File: config.mk
export PLATFORM = asap7
export DESIGN_NAME = ula_neander_seq_flat
export DESIGN_NICKNAME = d
export VERILOG_FILES = /design/src/rtl/ula_neander_seq_if.sv /design/src/rtl/ula_neander_seq.sv /design/src/flat_wrapper.sv
export SDC_FILE = /design/constraint.sdc
export NUM_CORES = 1
export LEC_CHECK = 0
export BUFFER_PORTS_ARGS = -buffer_cell BUFx4_ASAP7_75t_R
export CAP_MARGIN = 40
export CORE_ASPECT_RATIO = 1.25
export CORE_UTILIZATION = 59
export CORNER = TC
export CTS_CLUSTER_SIZE = 12
export DETAILED_ROUTE_END_ITERATION = 16
export GPL_TIMING_DRIVEN = 1
export PLACE_DENSITY = 0.86
export SLEW_MARGIN = 15
export SYNTH_ARGS = -nofsm -noshare
export SYNTH_HDL_FRONTEND = slang
export SYNTH_SLANG_ARGS = --single-unit
File: constraint.sdc
# times in ps, capacitances in fF
create_clock -name clk -period 980 [get_ports clk]
set_clock_uncertainty 15 [all_clocks]
set_input_delay 98 -clock clk [delete_from_list [all_inputs] [get_ports clk]]
set_output_delay 98 -clock clk [all_outputs]
set_load 1 [all_outputs]
File: src/rtl/ula_neander_seq_if.sv
// -----------------------------------------------------------------------------
// ula_neander_seq_if
//   Operand/result bundle between the Neander operand path and ula_neander_seq.
//   master : drives start, op, a, b; observes s, flags, busy, done
//   slave  : the ALU side (inputs/outputs mirrored)
// Signals
//   start  request, sampled on rising clk while busy=0
//   op     3-bit opcode
//   a, b   WIDTH-bit operands (AC, memory data)
//   s      registered result
//   flag_n/flag_z/flag_c  registered flags of the last completed op
//   busy   MUL in progress
//   done   one-cycle completion pulse
// -----------------------------------------------------------------------------
interface ula_neander_seq_if #(
  parameter int WIDTH = 8
);
  logic             start;
  logic [2:0]       op;
  logic [WIDTH-1:0] a;
  logic [WIDTH-1:0] b;
  logic [WIDTH-1:0] s;
  logic             flag_n;
  logic             flag_z;
  logic             flag_c;
  logic             busy;
  logic             done;

  modport master (
    output start, op, a, b,
    input  s, flag_n, flag_z, flag_c, busy, done
  );

  modport slave (
    input  start, op, a, b,
    output s, flag_n, flag_z, flag_c, busy, done
  );
endinterface

File: src/rtl/ula_neander_seq.sv
// -----------------------------------------------------------------------------
// ula_neander_seq
//   Registered ALU for the Neander datapath. Single-cycle ADD/OR/AND/NOT/SUB/
//   SHL/SHR complete on the edge that samples start; MUL runs WIDTH shift-add
//   steps on a 2*WIDTH product register. Result and N/Z/C flags are registered
//   and hold until the next completed op; done pulses for one cycle after each
//   completion.
// Ports
//   clk  rising-edge clock
//   rst  synchronous, active-high reset
//   bus  ula_neander_seq_if.slave (start/op/a/b in; s/flags/busy/done out)
// -----------------------------------------------------------------------------
module ula_neander_seq #(
  parameter int WIDTH = 8
) (
  input  logic                 clk,
  input  logic                 rst,
  ula_neander_seq_if.slave     bus
);

  localparam int CW = $clog2(WIDTH);

  localparam logic [0:0] ST_IDLE = 1'b0;
  localparam logic [0:0] ST_MUL  = 1'b1;

  localparam logic [2:0] OP_ADD = 3'b000;
  localparam logic [2:0] OP_OR  = 3'b001;
  localparam logic [2:0] OP_AND = 3'b010;
  localparam logic [2:0] OP_NOT = 3'b011;
  localparam logic [2:0] OP_SUB = 3'b100;
  localparam logic [2:0] OP_SHL = 3'b101;
  localparam logic [2:0] OP_SHR = 3'b110;
  localparam logic [2:0] OP_MUL = 3'b111;

  logic [0:0]         state_q, state_d;
  logic [WIDTH-1:0]   s_q, s_d;
  logic               n_q, n_d;
  logic               z_q, z_d;
  logic               c_q, c_d;
  logic               done_q, done_d;
  logic [CW-1:0]      cnt_q, cnt_d;
  logic [2*WIDTH-1:0] mcand_q, mcand_d;   // multiplicand, shifted left each step
  logic [WIDTH-1:0]   mplier_q, mplier_d; // multiplier, shifted right each step
  logic [2*WIDTH-1:0] prod_q, prod_d;

  logic [WIDTH:0]     sum;
  logic [WIDTH:0]     diff;
  logic [2*WIDTH-1:0] prod_next;
  logic [WIDTH-1:0]   res;
  logic               res_c;
  logic               res_valid;

  always_comb begin
    // NOTE: every signal written here gets a default first, so no path can
    // leave one unassigned and infer a latch.
    state_d   = state_q;
    s_d       = s_q;
    n_d       = n_q;
    z_d       = z_q;
    c_d       = c_q;
    done_d    = 1'b0;
    cnt_d     = cnt_q;
    mcand_d   = mcand_q;
    mplier_d  = mplier_q;
    prod_d    = prod_q;
    res       = '0;
    res_c     = 1'b0;
    res_valid = 1'b0;

    sum       = {1'b0, bus.a} + {1'b0, bus.b};
    // Borrow lands in the extra top bit when a < b.
    diff      = {1'b0, bus.a} - {1'b0, bus.b};
    prod_next = prod_q + (mplier_q[0] ? mcand_q : '0);

    if (state_q == ST_IDLE) begin
      if (bus.start) begin
        if (bus.op == OP_MUL) begin
          state_d  = ST_MUL;
          prod_d   = '0;
          mcand_d  = {{WIDTH{1'b0}}, bus.a};
          mplier_d = bus.b;
          cnt_d    = '0;
        end else begin
          res_valid = 1'b1;
          case (bus.op)
            OP_ADD: begin res = sum[WIDTH-1:0];  res_c = sum[WIDTH];  end
            OP_OR:  begin res = bus.a | bus.b;   res_c = 1'b0;        end
            OP_AND: begin res = bus.a & bus.b;   res_c = 1'b0;        end
            OP_NOT: begin res = ~bus.a;          res_c = 1'b0;        end
            OP_SUB: begin res = diff[WIDTH-1:0]; res_c = diff[WIDTH]; end
            OP_SHL: begin res = {bus.a[WIDTH-2:0], 1'b0}; res_c = bus.a[WIDTH-1]; end
            OP_SHR: begin res = {1'b0, bus.a[WIDTH-1:1]}; res_c = bus.a[0];       end
            default: begin res = '0; res_c = 1'b0; end
          endcase
        end
      end
    end else begin
      // One shift-add step per clock; start is ignored while here.
      prod_d   = prod_next;
      mcand_d  = {mcand_q[2*WIDTH-2:0], 1'b0};
      mplier_d = {1'b0, mplier_q[WIDTH-1:1]};
      cnt_d    = cnt_q + CW'(1);
      if (cnt_q == CW'(WIDTH-1)) begin
        state_d   = ST_IDLE;
        res       = prod_next[WIDTH-1:0];
        res_c     = |prod_next[2*WIDTH-1:WIDTH];
        res_valid = 1'b1;
      end
    end

    if (res_valid) begin
      s_d    = res;
      n_d    = res[WIDTH-1];
      z_d    = (res == '0);
      c_d    = res_c;
      done_d = 1'b1;
    end
  end

  always_ff @(posedge clk) begin
    // NOTE: state uses non-blocking assignments so every flop samples the
    // pre-edge values regardless of statement order.
    if (rst) begin
      state_q  <= ST_IDLE;
      s_q      <= '0;
      n_q      <= 1'b0;
      z_q      <= 1'b0;
      c_q      <= 1'b0;
      done_q   <= 1'b0;
      cnt_q    <= '0;
      mcand_q  <= '0;
      mplier_q <= '0;
      prod_q   <= '0;
    end else begin
      state_q  <= state_d;
      s_q      <= s_d;
      n_q      <= n_d;
      z_q      <= z_d;
      c_q      <= c_d;
      done_q   <= done_d;
      cnt_q    <= cnt_d;
      mcand_q  <= mcand_d;
      mplier_q <= mplier_d;
      prod_q   <= prod_d;
    end
  end

  assign bus.s      = s_q;
  assign bus.flag_n = n_q;
  assign bus.flag_z = z_q;
  assign bus.flag_c = c_q;
  assign bus.busy   = (state_q == ST_MUL);
  assign bus.done   = done_q;

endmodule

File: src/flat_wrapper.sv
// flat-port wrapper written by rule: the top's interface ports become plain ports
module ula_neander_seq_flat 
#(
  parameter int WIDTH = 8
)
  (clk, rst, bus_start, bus_op, bus_a, bus_b, bus_s, bus_flag_n, bus_flag_z, bus_flag_c, bus_busy, bus_done);
  ula_neander_seq_if #(.WIDTH(WIDTH)) bus_i ();
  input  logic clk;
  input  logic rst;
  input wire logic [$bits(bus_i.start)-1:0] bus_start;
  input wire logic [$bits(bus_i.op)-1:0] bus_op;
  input wire logic [$bits(bus_i.a)-1:0] bus_a;
  input wire logic [$bits(bus_i.b)-1:0] bus_b;
  output wire logic [$bits(bus_i.s)-1:0] bus_s;
  output wire logic [$bits(bus_i.flag_n)-1:0] bus_flag_n;
  output wire logic [$bits(bus_i.flag_z)-1:0] bus_flag_z;
  output wire logic [$bits(bus_i.flag_c)-1:0] bus_flag_c;
  output wire logic [$bits(bus_i.busy)-1:0] bus_busy;
  output wire logic [$bits(bus_i.done)-1:0] bus_done;
  assign bus_i.start = bus_start;
  assign bus_i.op = bus_op;
  assign bus_i.a = bus_a;
  assign bus_i.b = bus_b;
  assign bus_s = bus_i.s;
  assign bus_flag_n = bus_i.flag_n;
  assign bus_flag_z = bus_i.flag_z;
  assign bus_flag_c = bus_i.flag_c;
  assign bus_busy = bus_i.busy;
  assign bus_done = bus_i.done;
  ula_neander_seq #(.WIDTH(WIDTH)) u_core (.clk(clk), .rst(rst), .bus(bus_i));
endmodule
# == Word level (Yosys, flattened, before mapping) ==
# Cells that the tools add are included.
# classes
addsub,4
eq_ne,8
mux,32
n_bitwise,3
n_reduce_logical,8
# ops
op,n
$mux 16,7
$pmux 8 s7,1
$mux 8,4
$mux 7,3
$add 16x16->16,1
$eq 3x3->1 const B,5
$mux 1,13
$add 8x8->9,1
$mux 3,3
$sub 8x8->9,1
$and 8x8->8,1
$logic_not 8->1,1
$not 8->8,1
$or 8x8->8,1
$reduce_or 8->1,1
$eq 3x2->1 const B,2
$pmux 1 s4,1
$reduce_and 2->1,2
$reduce_bool 2->1,2
$add 3x1->3 const B,1
$eq 3x1->1 const B,1
$logic_not 3->1,1
$reduce_or 2->1,1
# totals
register_bits,56
input_bits,22
out_inout_bits,13
wordCells,67

# == Longest topological paths before layout ==
# Gate-level depths: netlist of run 1.
# logic_depth
ltp_word,6
ltp_mapped,15
mapped_depth_nobuf,14

# == Worst setup path after synthesis of run 1 ==
# No wires, ideal clock.
# synth_path
path_kind,input -> register
start,in bus_a[0]
end,"reg u_core.n_q, in the netlist u_core.bus.flag_n"
setup_time_ps,6.8
arrival_ps,504.6
required_time_ps,958.2
setup_slack_ps,453.6
cell_stages,15
path_buffers,1
cell_sequence,BUFx2 -> INVx1 -> AND2x2 -> FAx1 -> INVx1 -> FAx1 -> OR2x2 -> AO221x1 -> AO222x2 -> AND2x2 -> XNOR2x2 -> AO222x2 -> AO21x1 -> AO21x1 -> OA211x2
# synth_via
elab_chain_cells,5
word_cells_on_any_way,6
classes_between,2 x add/sub; 4 x mux
# synth_lines
item,line,rtl
from (decl),flat_wrapper.sv:12,input wire logic [$bits(bus_i.a)-1:0] bus_a;
$sub 8x8->9 / $add 8x8->9 (equally long branches),"ula_neander_seq.sv:72, ula_neander_seq.sv:70",
$pmux 8 s7 *,ula_neander_seq.sv:85,case (bus.op)
$mux 8 *,ula_neander_seq.sv:77,if (bus.op == OP_MUL) begin
$mux 8 *,ula_neander_seq.sv:76,if (bus.start) begin
$mux 8 *,ula_neander_seq.sv:75,if (state_q == ST_IDLE) begin
to (signal assigned),ula_neander_seq.sv:137,n_q <= n_d;
to (decl),ula_neander_seq.sv:37,"logic n_q, n_d;"
# Every way passes the cells marked *; elsewhere a longest branch is shown, timed or not.
# A chain may end at the register's enable or synchronous reset.

# == Final worst setup path of run 1 ==
# layout_path
start,reg u_core.mplier_q[0]
end,"reg u_core.c_q, in the netlist u_core.bus.flag_c"
# layout_via
elab_chain_cells,5
# layout_lines
item,line,rtl
from (decl),ula_neander_seq.sv:43,"logic [WIDTH-1:0] mplier_q, mplier_d;"
from (signal assigned),ula_neander_seq.sv:143,mplier_q <= mplier_d;
$mux 16,ula_neander_seq.sv:73,prod_next = prod_q + (mplier_q[0] ? mcand_q : '0);
$add 16x16->16,ula_neander_seq.sv:73,
$reduce_or 8->1,ula_neander_seq.sv:106,res_c = |prod_next[2*WIDTH-1:WIDTH];
$mux 1,ula_neander_seq.sv:103,if (cnt_q == CW'(WIDTH-1)) begin
$mux 1,ula_neander_seq.sv:75,
to (signal assigned),ula_neander_seq.sv:128,c_q <= 1'b0;
to (signal assigned),ula_neander_seq.sv:139,c_q <= c_d;
to (decl),ula_neander_seq.sv:39,"logic c_q, c_d;"
# Every way passes these cells.

==> results of run 1 <==
## power by group through the flow
stage	sequential (uW)	combinational (uW)	clock, uW
after detailed placement	74.1	42.9	0
final	71.2	43.2	36.4
after global placement	74.1	42.4	0
after global routing	71.3	44.9	38.0
after floorplan	73.4	36.7	0
after CTS	71.2	43.0	36.5
## final timing paths
kind	start	end	slack, ps
max	u_core.mplier_q[0]$_SDFFE_PP0P_	u_core.bus.flag_c$_SDFFE_PP0P_	463
min reg2reg	u_core.mplier_q[1]$_SDFFE_PP0P_	u_core.mplier_q[0]$_SDFFE_PP0P_	43
min	u_core.mplier_q[1]$_SDFFE_PP0P_	u_core.mplier_q[0]$_SDFFE_PP0P_	43
max reg2reg	u_core.mplier_q[0]$_SDFFE_PP0P_	u_core.bus.flag_c$_SDFFE_PP0P_	463
## per-stage QoR
step | total power [uW] | utilization | setup WS [ps] | cell area, sq um | instances
after floorplan | 110 | - | 454 | 76.6 | 639
after CTS | 151 | 0.628 | 472 | 79.2 | 720
after global routing | 154 | 0.628 | 449 | 79.2 | 720
after global placement | 116 | 0.622 | 437 | 78.4 | 713
after detailed placement | 117 | 0.622 | 433 | 78.4 | 713
final | 151 | 0.628 | 463 | 79.2 | 720
## kinds of logic (layout without fill, tap and decap cells)
group                      after synthesis  in the layout  share of synthesized area
buffers and inverters                  114            103                     0.0942
and+or+nand+nor                        199            199                      0.237
adders and majority gates               17             17                     0.0329
DFF                                     55             55                      0.209
xor gates and xnor gates                45             45                     0.0952
AOI/OAI and AO/OA                      209            209                      0.331
## state kept, by name, indices dropped and copies added (netlist names)
| signal | cells |
|---|---|
| u_core.bus.flag_n | 1 |
| u_core.bus.s | 7 |
| u_core.bus.flag_c | 1 |
| u_core.bus.flag_z | 1 |
| u_core.bus.busy | 1 |
| u_core.cnt_q | 3 |
| u_core.bus.done | 1 |
| u_core.prod_q | 16 |
| u_core.mcand_q | 16 |
| u_core.mplier_q | 8 |
## area by class of cell
class	count	area, sq um	area share
multi-input combinational	470	53.3	0.674
clock buffer	7	0.831	0.0105
inverter	60	2.65	0.0335
sequential	55	16.0	0.203
timing repair buffer	36	3.65	0.0460
tap	92	2.68	0.0339
## routing by layer
| layer | vias to the layer above | GRT usage | part of all wire |
|---|---|---|---|
| M5 | 0 | 0.0251 | 0.031 |
| M2 | 3191 | 0.220 | 0.32 |
| M1 | 2246 | - | - |
| M7 | - | 0 | 0 |
| M3 | 453 | 0.249 | 0.56 |
| M4 | 46 | 0.0169 | 0.095 |
| M6 | 0 | 0 | 0 |
## cells in the final DEF, fill, tap and decap left out, types with 9 or more instances in the layout
master | netlist | routed
AND2x2 | 35 | 35
MAJx2 | 13 | 13
BUFx4 | 0 | 39
NAND2x1 | 18 | 18
XOR2x2 | 16 | 16
DFFHQNx1 | 55 | 55
AND3x1 | 33 | 33
OAI21x1 | 13 | 13
OA21x2 | 37 | 37
OR3x1 | 32 | 32
OA211x2 | 23 | 23
AO21x1 | 44 | 44
AO32x1 | 10 | 10
AO22x1 | 9 | 9
AOI21x1 | 20 | 20
OR2x2 | 15 | 15
AOI211x1 | 17 | 17
XNOR2x2 | 24 | 24
INVx1 | 59 | 58
NOR2x1 | 35 | 35
AO221x1 | 9 | 9
==> flow_metrics.env, run 1 <==
export IMPL_status="finished, final reports clean"
export IMPL_internal_power_uw=106
export IMPL_vias=5936
export IMPL_synth_distinct_cells=46
export IMPL_critPathSlowestCell="BUFx3"
export IMPL_worstPathRequired_ps=1024
export IMPL_ctsHoldBuffers=0
export IMPL_synthCells=639
export IMPL_worstMarginPinSlew_ps=199
export IMPL_routedWlPerCell_um=2.18
export IMPL_async_flop_share=0
export IMPL_track_usage=0.107
export IMPL_hold_viol=0
export IMPL_p_leak_uw=0.0718
export IMPL_p_sw_uw=45.2
export IMPL_drt_total_wl_um=1570
export IMPL_route_m3_wl_um=877
export IMPL_ys_seq_area_frac=0.209
export IMPL_p_per_area_nw_per_um2=1900
export IMPL_p_comb_frac=0.287
export IMPL_critical_path_max_stage_delay_ps=59
export IMPL_postCtsResizedCells=0
export IMPL_yosys_top_cells_area="DFFHQNx1, AO21x1, XNOR2x2"
export IMPL_slew_viol_final=0
export IMPL_grt_pass1_wl_um=2550
export IMPL_crit_family="simple AND/OR/NAND/NOR gates"
export IMPL_fin_crit_ps=517
export IMPL_holdCritPathClass="flip-flop to flip-flop"
export IMPL_synthFlopType="DFFHQNx1"
export IMPL_fillCellCount=655
export IMPL_grt_pass1_vias=5380
export IMPL_postCtsSetupBuffers=0
export IMPL_cp_arrival_ps=561
export IMPL_io_buffers=34
export IMPL_critPathBufInv=1
export IMPL_grt_max_degree=43
export IMPL_synth_top_area_frac=0.209
export IMPL_diodes=0
export IMPL_fin_crit_sh=0.528
export IMPL_m2_length_um=497
export IMPL_hold_slack_ps=42.8
export IMPL_fin_tns_setup_ps=0
export IMPL_synth_most_common_cell="INVx1"
export IMPL_die_area_sq_um=180
export IMPL_hpwl_um=1170
export IMPL_first_pass_iters=4
export IMPL_hold_depth=1
export IMPL_drtIter0Drc=177
export IMPL_clockBufferDepth=2
export IMPL_critPathKind="flip-flop to flip-flop"
export IMPL_vias_per_cell=8.24
export IMPL_fmaxAchievable_mhz=1930
export IMPL_wl_m4_um=149
export IMPL_setup_viol=0
export IMPL_max_slew_margin=0.378
export IMPL_yosys_top_cells_count="INVx1, DFFHQNx1, AO21x1, BUFx2, OA21x2"
export IMPL_cts_buffers=5
export IMPL_crit_fanout=42
export IMPL_synth_area_leader_cell="DFFHQNx1"
export IMPL_seqPwrFrac=0.472
export IMPL_critical_path_most_common_cell="OR5x1"
export IMPL_rows=46
export IMPL_io_pins=35
export IMPL_synth_cell_area_sq_um=76.6
export IMPL_cts_root_buf="BUFx4"
export IMPL_drive_above_1_share=0.369
export IMPL_gr_total_overflow=0
export IMPL_crit_path_cell_trace="BUFx3 -> OR3x1 -> FAx1 -> OA21x2 -> OA211x2 -> OAI21x1 -> AO21x1 -> AND3x1 -> OR5x1 -> OR5x1 -> AO22x2"
export IMPL_crit_cells=11
export IMPL_ff2ff_path_depth=11
export IMPL_clkLatencyLatePin_ps=60
export IMPL_die_height_um=14.7
export IMPL_pwr_share_clk=0.241
export IMPL_initial_utilization=0.608
export IMPL_place_congestion=0.563
export IMPL_ys_ff_latch=55
export IMPL_fin_nets=654
export IMPL_syn_to_final_growth_pct=3.39
export IMPL_ys_warn_count=1
export IMPL_syn_num_nets=665
export IMPL_clk_pin_slew_worst_paths_ps=29
export IMPL_ir_drop_v=0.000778
export IMPL_htreeDepth=2
export IMPL_critPathCaptureType="flip-flop"
export IMPL_maxCapViolations=0
export IMPL_clkSinkCount=55
export IMPL_ant_nets=0
export IMPL_cts_tree="done"
export IMPL_die_x_um=12.2
export IMPL_core_area_sq_um=126
export IMPL_grt_setup_unrepaired="false"
export IMPL_start_kind="flip-flop"
export IMPL_swShare=0.300
export IMPL_drc=0
export IMPL_synth_avg_cell_area_sq_um=0.120
Note: power is estimated with default switching activity, not from simulation.
==> run 2, diff against run 1 <==
==> constraint.sdc (replaced) <==
# times in ps, capacitances in fF
create_clock -name clk -period 530 [get_ports clk]
set_clock_uncertainty 15 [all_clocks]
set_input_delay 53 -clock clk [delete_from_list [all_inputs] [get_ports clk]]
set_output_delay 53 -clock clk [all_outputs]
set_load 1 [all_outputs]
==> run 2 against run 1 <==
Effect of this change: final area up 0.70%; sequential power up 85%; non-clock buffer count up 4; largest power group unchanged; utilization up 0.44 points; hold slack worse by 22 ps; power up 91%; flip-flop and latch count unchanged.
==> flow_metrics.env, run 2 (same netlist as run 1, synthesis figures left out) <==
export IMPL_fin_tns_setup_ps=0
export IMPL_syn_to_final_growth_pct=4.11
export IMPL_grt_setup_unrepaired="false"
export IMPL_regToRegSetupSlack_ps=63
export IMPL_critPathSlowestCell="DFFHQNx1"
export IMPL_crit_path_cell_trace="BUFx3 -> INVx2 -> OA21x2 -> OA211x2 -> AO221x1 -> OA211x2 -> XNOR2x1 -> OR5x1 -> OR5x1 -> AO22x2"
export IMPL_layout_commonest_cell="INVx1"
export IMPL_power_uw=289
export IMPL_clkSinkCount=55
export IMPL_clkLatencyLatePin_ps=61
export IMPL_seqPwrFrac=0.456
export IMPL_place_congestion=0.562
export IMPL_dp_slack_ps=29.3
export IMPL_grt_max_degree=39
export IMPL_die_x_um=12.2
export IMPL_worstPathRequired_ps=576
export IMPL_swShare=0.303
export IMPL_fin_crit_ps=467
export IMPL_postCtsResizedCells=0
export IMPL_routedWlPerCell_um=2.20
export IMPL_cp_arrival_ps=513
export IMPL_setup_viol=0
export IMPL_fin_ws_ps=63.1
export IMPL_vias_per_cell=8.18
export IMPL_p_sw_uw=87.5
export IMPL_grt_pass1_wl_um=2550
export IMPL_io_buffers=34
export IMPL_max_slew_margin=0.475
export IMPL_multi_input_area_sq_um=53.3
export IMPL_critPathKind="flip-flop to flip-flop"
export IMPL_fillCellCount=635
export IMPL_final_util=0.633
export IMPL_internal_power_uw=201
export IMPL_final_cell_mix="INVx1, DFFHQNx1, AO21x1"
export IMPL_start_kind="flip-flop"
export IMPL_ctsHoldBuffers=0
export IMPL_hold_depth=3
export IMPL_p_leak_uw=0.0728
export IMPL_fmaxAchievable_mhz=2140
export IMPL_hpwl_um=1200
export IMPL_track_usage=0.108
export IMPL_reg_top3="u_core.mcand_q (16), u_core.prod_q (16), u_core.mplier_q (8)"
export IMPL_drt_total_wl_um=1590
export IMPL_die_height_um=14.7
export IMPL_htreeDepth=2
export IMPL_ff2ff_path_depth=10
export IMPL_pwr_share_clk=0.266
export IMPL_cts_tree="done"
export IMPL_grt_pass1_vias=5398
export IMPL_drc=0
export IMPL_vias=5928
export IMPL_regArea_sq_um=16.0
export IMPL_maxCapViolations=0
export IMPL_drtIter0Drc=183
export IMPL_r2r_end="u_core.bus.flag_c$_SDFFE_PP0P_"
export IMPL_postCtsSetupBuffers=0
export IMPL_stdcell_area_sq_um=79.8
export IMPL_diodes=0
export IMPL_hp_start="bus_b[7]"
export IMPL_die_area_sq_um=180
export IMPL_clockBufferDepth=2
export IMPL_hold_end="u_core.mplier_q[7]$_SDFFE_PP0P_"
export IMPL_worstMarginPinSlew_ps=168
export IMPL_clk_pin_slew_worst_paths_ps=33
export IMPL_holdCritPathClass="primary input to flip-flop"
export IMPL_fin_crit_sh=0.881
export IMPL_place_area_sq_um=78.7
export IMPL_cts_root_buf="BUFx4"
export IMPL_hold_viol=0
export IMPL_critical_path_max_stage_delay_ps=73
export IMPL_status="finished, final reports clean"
export IMPL_fin_nets=658
export IMPL_io_pins=35
export IMPL_drive_above_1_share=0.374
export IMPL_slew_viol_final=0
export IMPL_ir_drop_v=0.00166
export IMPL_gr_total_overflow=0
export IMPL_first_pass_iters=4
export IMPL_core_area_sq_um=126
export IMPL_rows=46
export IMPL_r2r_start="u_core.mplier_q[0]$_SDFFE_PP0P_"
export IMPL_crit_fanout=20
export IMPL_p_comb_frac=0.278
export IMPL_initial_utilization=0.608
export IMPL_ant_nets=0
export IMPL_critPathCaptureType="flip-flop"
export IMPL_p_per_area_nw_per_um2=3620
export IMPL_cts_buffers=5
[run 2: cell count changes in the layout (fill, tap and decap cells not counted)]
cell | before | now
BUFx3 | 2 | 6
INVx6 | 0 | 1
BUFx10 | 1 | 2
BUFx4f | 1 | 0
[run 2: through the flow]
step / cells / hold slack [ps]
after floorplan: 639 / 40.1
after global placement: 717 / 41.7
after detailed placement: 717 / 43.0
after CTS: 725 / 20.7
after global routing: 725 / 18.4
final: 725 / 20.6
[run 2: cell type report]
type                       count  area share
multi-input combinational    470       0.669
sequential                    55       0.201
timing repair buffer          40      0.0501
tap                           92      0.0336
inverter                      60      0.0333
clock buffer                   7      0.0115
clock inverter                 1     0.00146
[run 2: metal layers]
metal / vias to the layer above / routed length (um) / track usage
M4: 43 / 130 / 0.0155
M1: 2256 / - / -
M2: 3241 / 504 / 0.214
M6: 0 / 0 / 0
M7: - / 0 / 0
M5: 0 / 48 / 0.0281
M3: 388 / 910 / 0.259
[run 2: worst max-delay path by stage]
stage / start / end / slack, ps
2_1_floorplan: u_core.mplier_q[0]$_SDFFE_PP0P_ / u_core.bus.flag_c$_SDFFE_PP0P_ / 31
3_5_place_dp: bus_a[0] / u_core.bus.flag_n$_SDFFE_PP0P_ / 29
3_3_place_gp: bus_a[0] / u_core.bus.flag_n$_SDFFE_PP0P_ / 32
5_1_grt: u_core.mplier_q[0]$_SDFFE_PP0P_ / u_core.bus.flag_c$_SDFFE_PP0P_ / 51
4_1_cts: u_core.mplier_q[0]$_SDFFE_PP0P_ / u_core.bus.flag_c$_SDFFE_PP0P_ / 67
6_report: u_core.mplier_q[0]$_SDFFE_PP0P_ / u_core.bus.flag_c$_SDFFE_PP0P_ / 63
[run 2: critical path, delay by kind of cell (launching register included)]
family                 cells  cell delay [ps]
XOR/XNOR                   1               24
AO/OA/AOI/OAI              5              168
flip-flops                 1               73
AND/OR/NAND/NOR            2               94
buffers and inverters      2               88
[run 2: power groups by stage]
stage	Clock, uW	Sequential (uW)	Combinational, uW
4_1_cts	76.5	132	79.7
3_3_place_gp	0	137	78.7
6_report	76.8	132	80.2
5_1_grt	80.1	132	83.2
3_5_place_dp	0	137	79.5
2_1_floorplan	0	136	67.7
==> run 3, diff against run 2 <==
--- a/config.mk
+++ b/config.mk
@@ -14,6 +14,7 @@
 export DETAILED_ROUTE_END_ITERATION = 16
 export GPL_TIMING_DRIVEN = 1
 export PLACE_DENSITY = 0.86
+export RECOVER_POWER = 25
 export SLEW_MARGIN = 15
 export SYNTH_ARGS = -nofsm -noshare
 export SYNTH_HDL_FRONTEND = slang
==> run 3 against run 2 <==
Effect of this change: sequential power about the same; flip-flop and latch count unchanged; utilization about the same; count of clock-buffer cells in the layout unchanged; power about the same; combinational power about the same; final area about the same; die area unchanged; worst setup slack unchanged; sequential share of layout area about the same; register-to-register slack about the same; critical path type unchanged; highest routed layer unchanged.
==> flow_metrics.env, run 3 (same netlist as run 1, synthesis figures left out) <==
export IMPL_hold_viol=0
export IMPL_vias=5928
export IMPL_grt_pass1_wl_um=2550
export IMPL_io_buffers=34
export IMPL_hold_slack_ps=20.6
export IMPL_slew_viol_final=0
export IMPL_place_area_sq_um=78.7
export IMPL_cts_buffers=5
export IMPL_cts_root_buf="BUFx4"
export IMPL_r2r_start="u_core.mplier_q[0]$_SDFFE_PP0P_"
export IMPL_clkLatencyLatePin_ps=61
export IMPL_reg_top3="u_core.mcand_q (16), u_core.prod_q (16), u_core.mplier_q (8)"
export IMPL_critPathCaptureType="flip-flop"
export IMPL_crit_family="compound AO/OA/AOI/OAI gates"
export IMPL_clkSinkCount=55
export IMPL_p_per_area_nw_per_um2=3620
export IMPL_initial_utilization=0.608
export IMPL_ctsHoldBuffers=0
export IMPL_layout_commonest_cell="INVx1"
export IMPL_grt_setup_unrepaired="false"
export IMPL_r2r_end="u_core.bus.flag_c$_SDFFE_PP0P_"
export IMPL_fin_tns_setup_ps=0
export IMPL_status="finished, final reports clean"
export IMPL_die_area_sq_um=180
export IMPL_critical_path_max_stage_delay_ps=73
export IMPL_core_area_sq_um=126
export IMPL_clockBufferDepth=2
export IMPL_final_cell_mix="INVx1, DFFHQNx1, AO21x1"
export IMPL_grt_pass1_vias=5398
export IMPL_drc=0
export IMPL_max_slew_margin=0.475
export IMPL_drt_total_wl_um=1590
export IMPL_clk_pin_slew_worst_paths_ps=33
export IMPL_regToRegSetupSlack_ps=63
export IMPL_stdcell_area_sq_um=79.7
export IMPL_worstMarginPinSlew_ps=168
export IMPL_critPathBufInv=2
export IMPL_postCtsSetupBuffers=0
export IMPL_fin_nets=658
export IMPL_worstPathRequired_ps=576
export IMPL_setup_viol=0
export IMPL_final_cell_count_no_fill=725
export IMPL_fmaxAchievable_mhz=2140
export IMPL_fin_crit_ps=467
export IMPL_die_height_um=14.7
export IMPL_ir_drop_v=0.00166
export IMPL_critPathSlowestCell="DFFHQNx1"
export IMPL_maxCapViolations=0
export IMPL_place_inst=717
export IMPL_hold_end="u_core.mplier_q[7]$_SDFFE_PP0P_"
export IMPL_crit_path_cell_trace="BUFx3 -> INVx2 -> OA21x2 -> OA211x2 -> AO221x1 -> OA211x2 -> XNOR2x1 -> OR5x1 -> OR5x1 -> AO22x2"
export IMPL_drtIter0Drc=180
export IMPL_cp_arrival_ps=513
export IMPL_holdCritPathClass="primary input to flip-flop"
export IMPL_cts_tree="done"
export IMPL_crit_fanout=20
export IMPL_place_congestion=0.562
export IMPL_grt_max_degree=39
export IMPL_first_pass_iters=4
export IMPL_p_leak_uw=0.0728
export IMPL_hold_depth=3
export IMPL_gr_total_overflow=0
export IMPL_fin_crit_sh=0.881
export IMPL_rows=46
export IMPL_postCtsResizedCells=0
export IMPL_vias_per_cell=8.18
export IMPL_ant_nets=0
export IMPL_ff2ff_path_depth=10
export IMPL_io_pins=35
export IMPL_drive_above_1_share=0.374
export IMPL_track_usage=0.108
export IMPL_die_x_um=12.2
export IMPL_routedWlPerCell_um=2.20
export IMPL_fillCellCount=636
export IMPL_syn_to_final_growth_pct=4.07
export IMPL_critPathKind="flip-flop to flip-flop"
export IMPL_hp_start="bus_b[7]"
export IMPL_hpwl_um=1200
export IMPL_htreeDepth=2
export IMPL_start_kind="flip-flop"
export IMPL_diodes=0
-- run 3: cell types whose count changed in the layout (fill, tap and decap cells not counted) --
cell and delta:
BUFx2 +1, BUFx4 -1
-- run 3: worst max-delay path by stage --
stage | start | cells past startpoint | end
final | u_core.mplier_q[0]$_SDFFE_PP0P_ | 10 | u_core.bus.flag_c$_SDFFE_PP0P_
after global routing | u_core.mplier_q[0]$_SDFFE_PP0P_ | 10 | u_core.bus.flag_c$_SDFFE_PP0P_
after CTS | u_core.mplier_q[0]$_SDFFE_PP0P_ | 10 | u_core.bus.flag_c$_SDFFE_PP0P_
after detailed placement | bus_a[0] | 15 | u_core.bus.flag_n$_SDFFE_PP0P_
after global placement | bus_a[0] | 15 | u_core.bus.flag_n$_SDFFE_PP0P_
after floorplan | u_core.mplier_q[0]$_SDFFE_PP0P_ | 13 | u_core.bus.flag_c$_SDFFE_PP0P_
-- run 3: cell type report --
cell class	instances	area, sq um	share of cell area
Clock buffer	7	0.919	0.0115
Clock inverter	1	0.117	0.00146
Inverter	60	2.65	0.0333
Multi-Input combinational cell	470	53.3	0.669
Sequential cell	55	16.0	0.201
Tap cell	92	2.68	0.0337
Timing Repair Buffer	40	3.97	0.0497
-- run 3: stage by stage --
| step | total power (uW) | util | setup slack (ps) |
|---|---|---|---|
| floorplan | 203 | - | 30.8 |
| global placement | 216 | 0.624 | 32.3 |
| detailed placement | 217 | 0.624 | 29.3 |
| CTS | 288 | 0.633 | 67.3 |
| global route | 295 | 0.632 | 51.0 |
| finish | 289 | 0.632 | 63.1 |
-- run 3: routing by layer --
metal  vias up  wire [um]  track usage
M5           0         48       0.0281
M6           0          0            0
M3         388        910        0.259
M2        3241        504        0.214
M1        2256          -            -
M4          43        130       0.0155
M7           -          0            0
-- run 3: report_power, final --
| group | switching, uW | total (uW) | internal [uW] |
|---|---|---|---|
| sequential | 4.30 | 132 | 127 |
| clock | 42.4 | 76.8 | 34.4 |
| combinational | 40.8 | 80.1 | 39.2 |
-- run 3: worst min-delay path: cells and delay by family --
| kind | cells | cell delay [ps] |
|---|---|---|
| buffers and inverters | 1 | 25 |
| AOI/OAI and AO/OA | 1 | 21 |
| and+or+nand+nor | 1 | 17 |
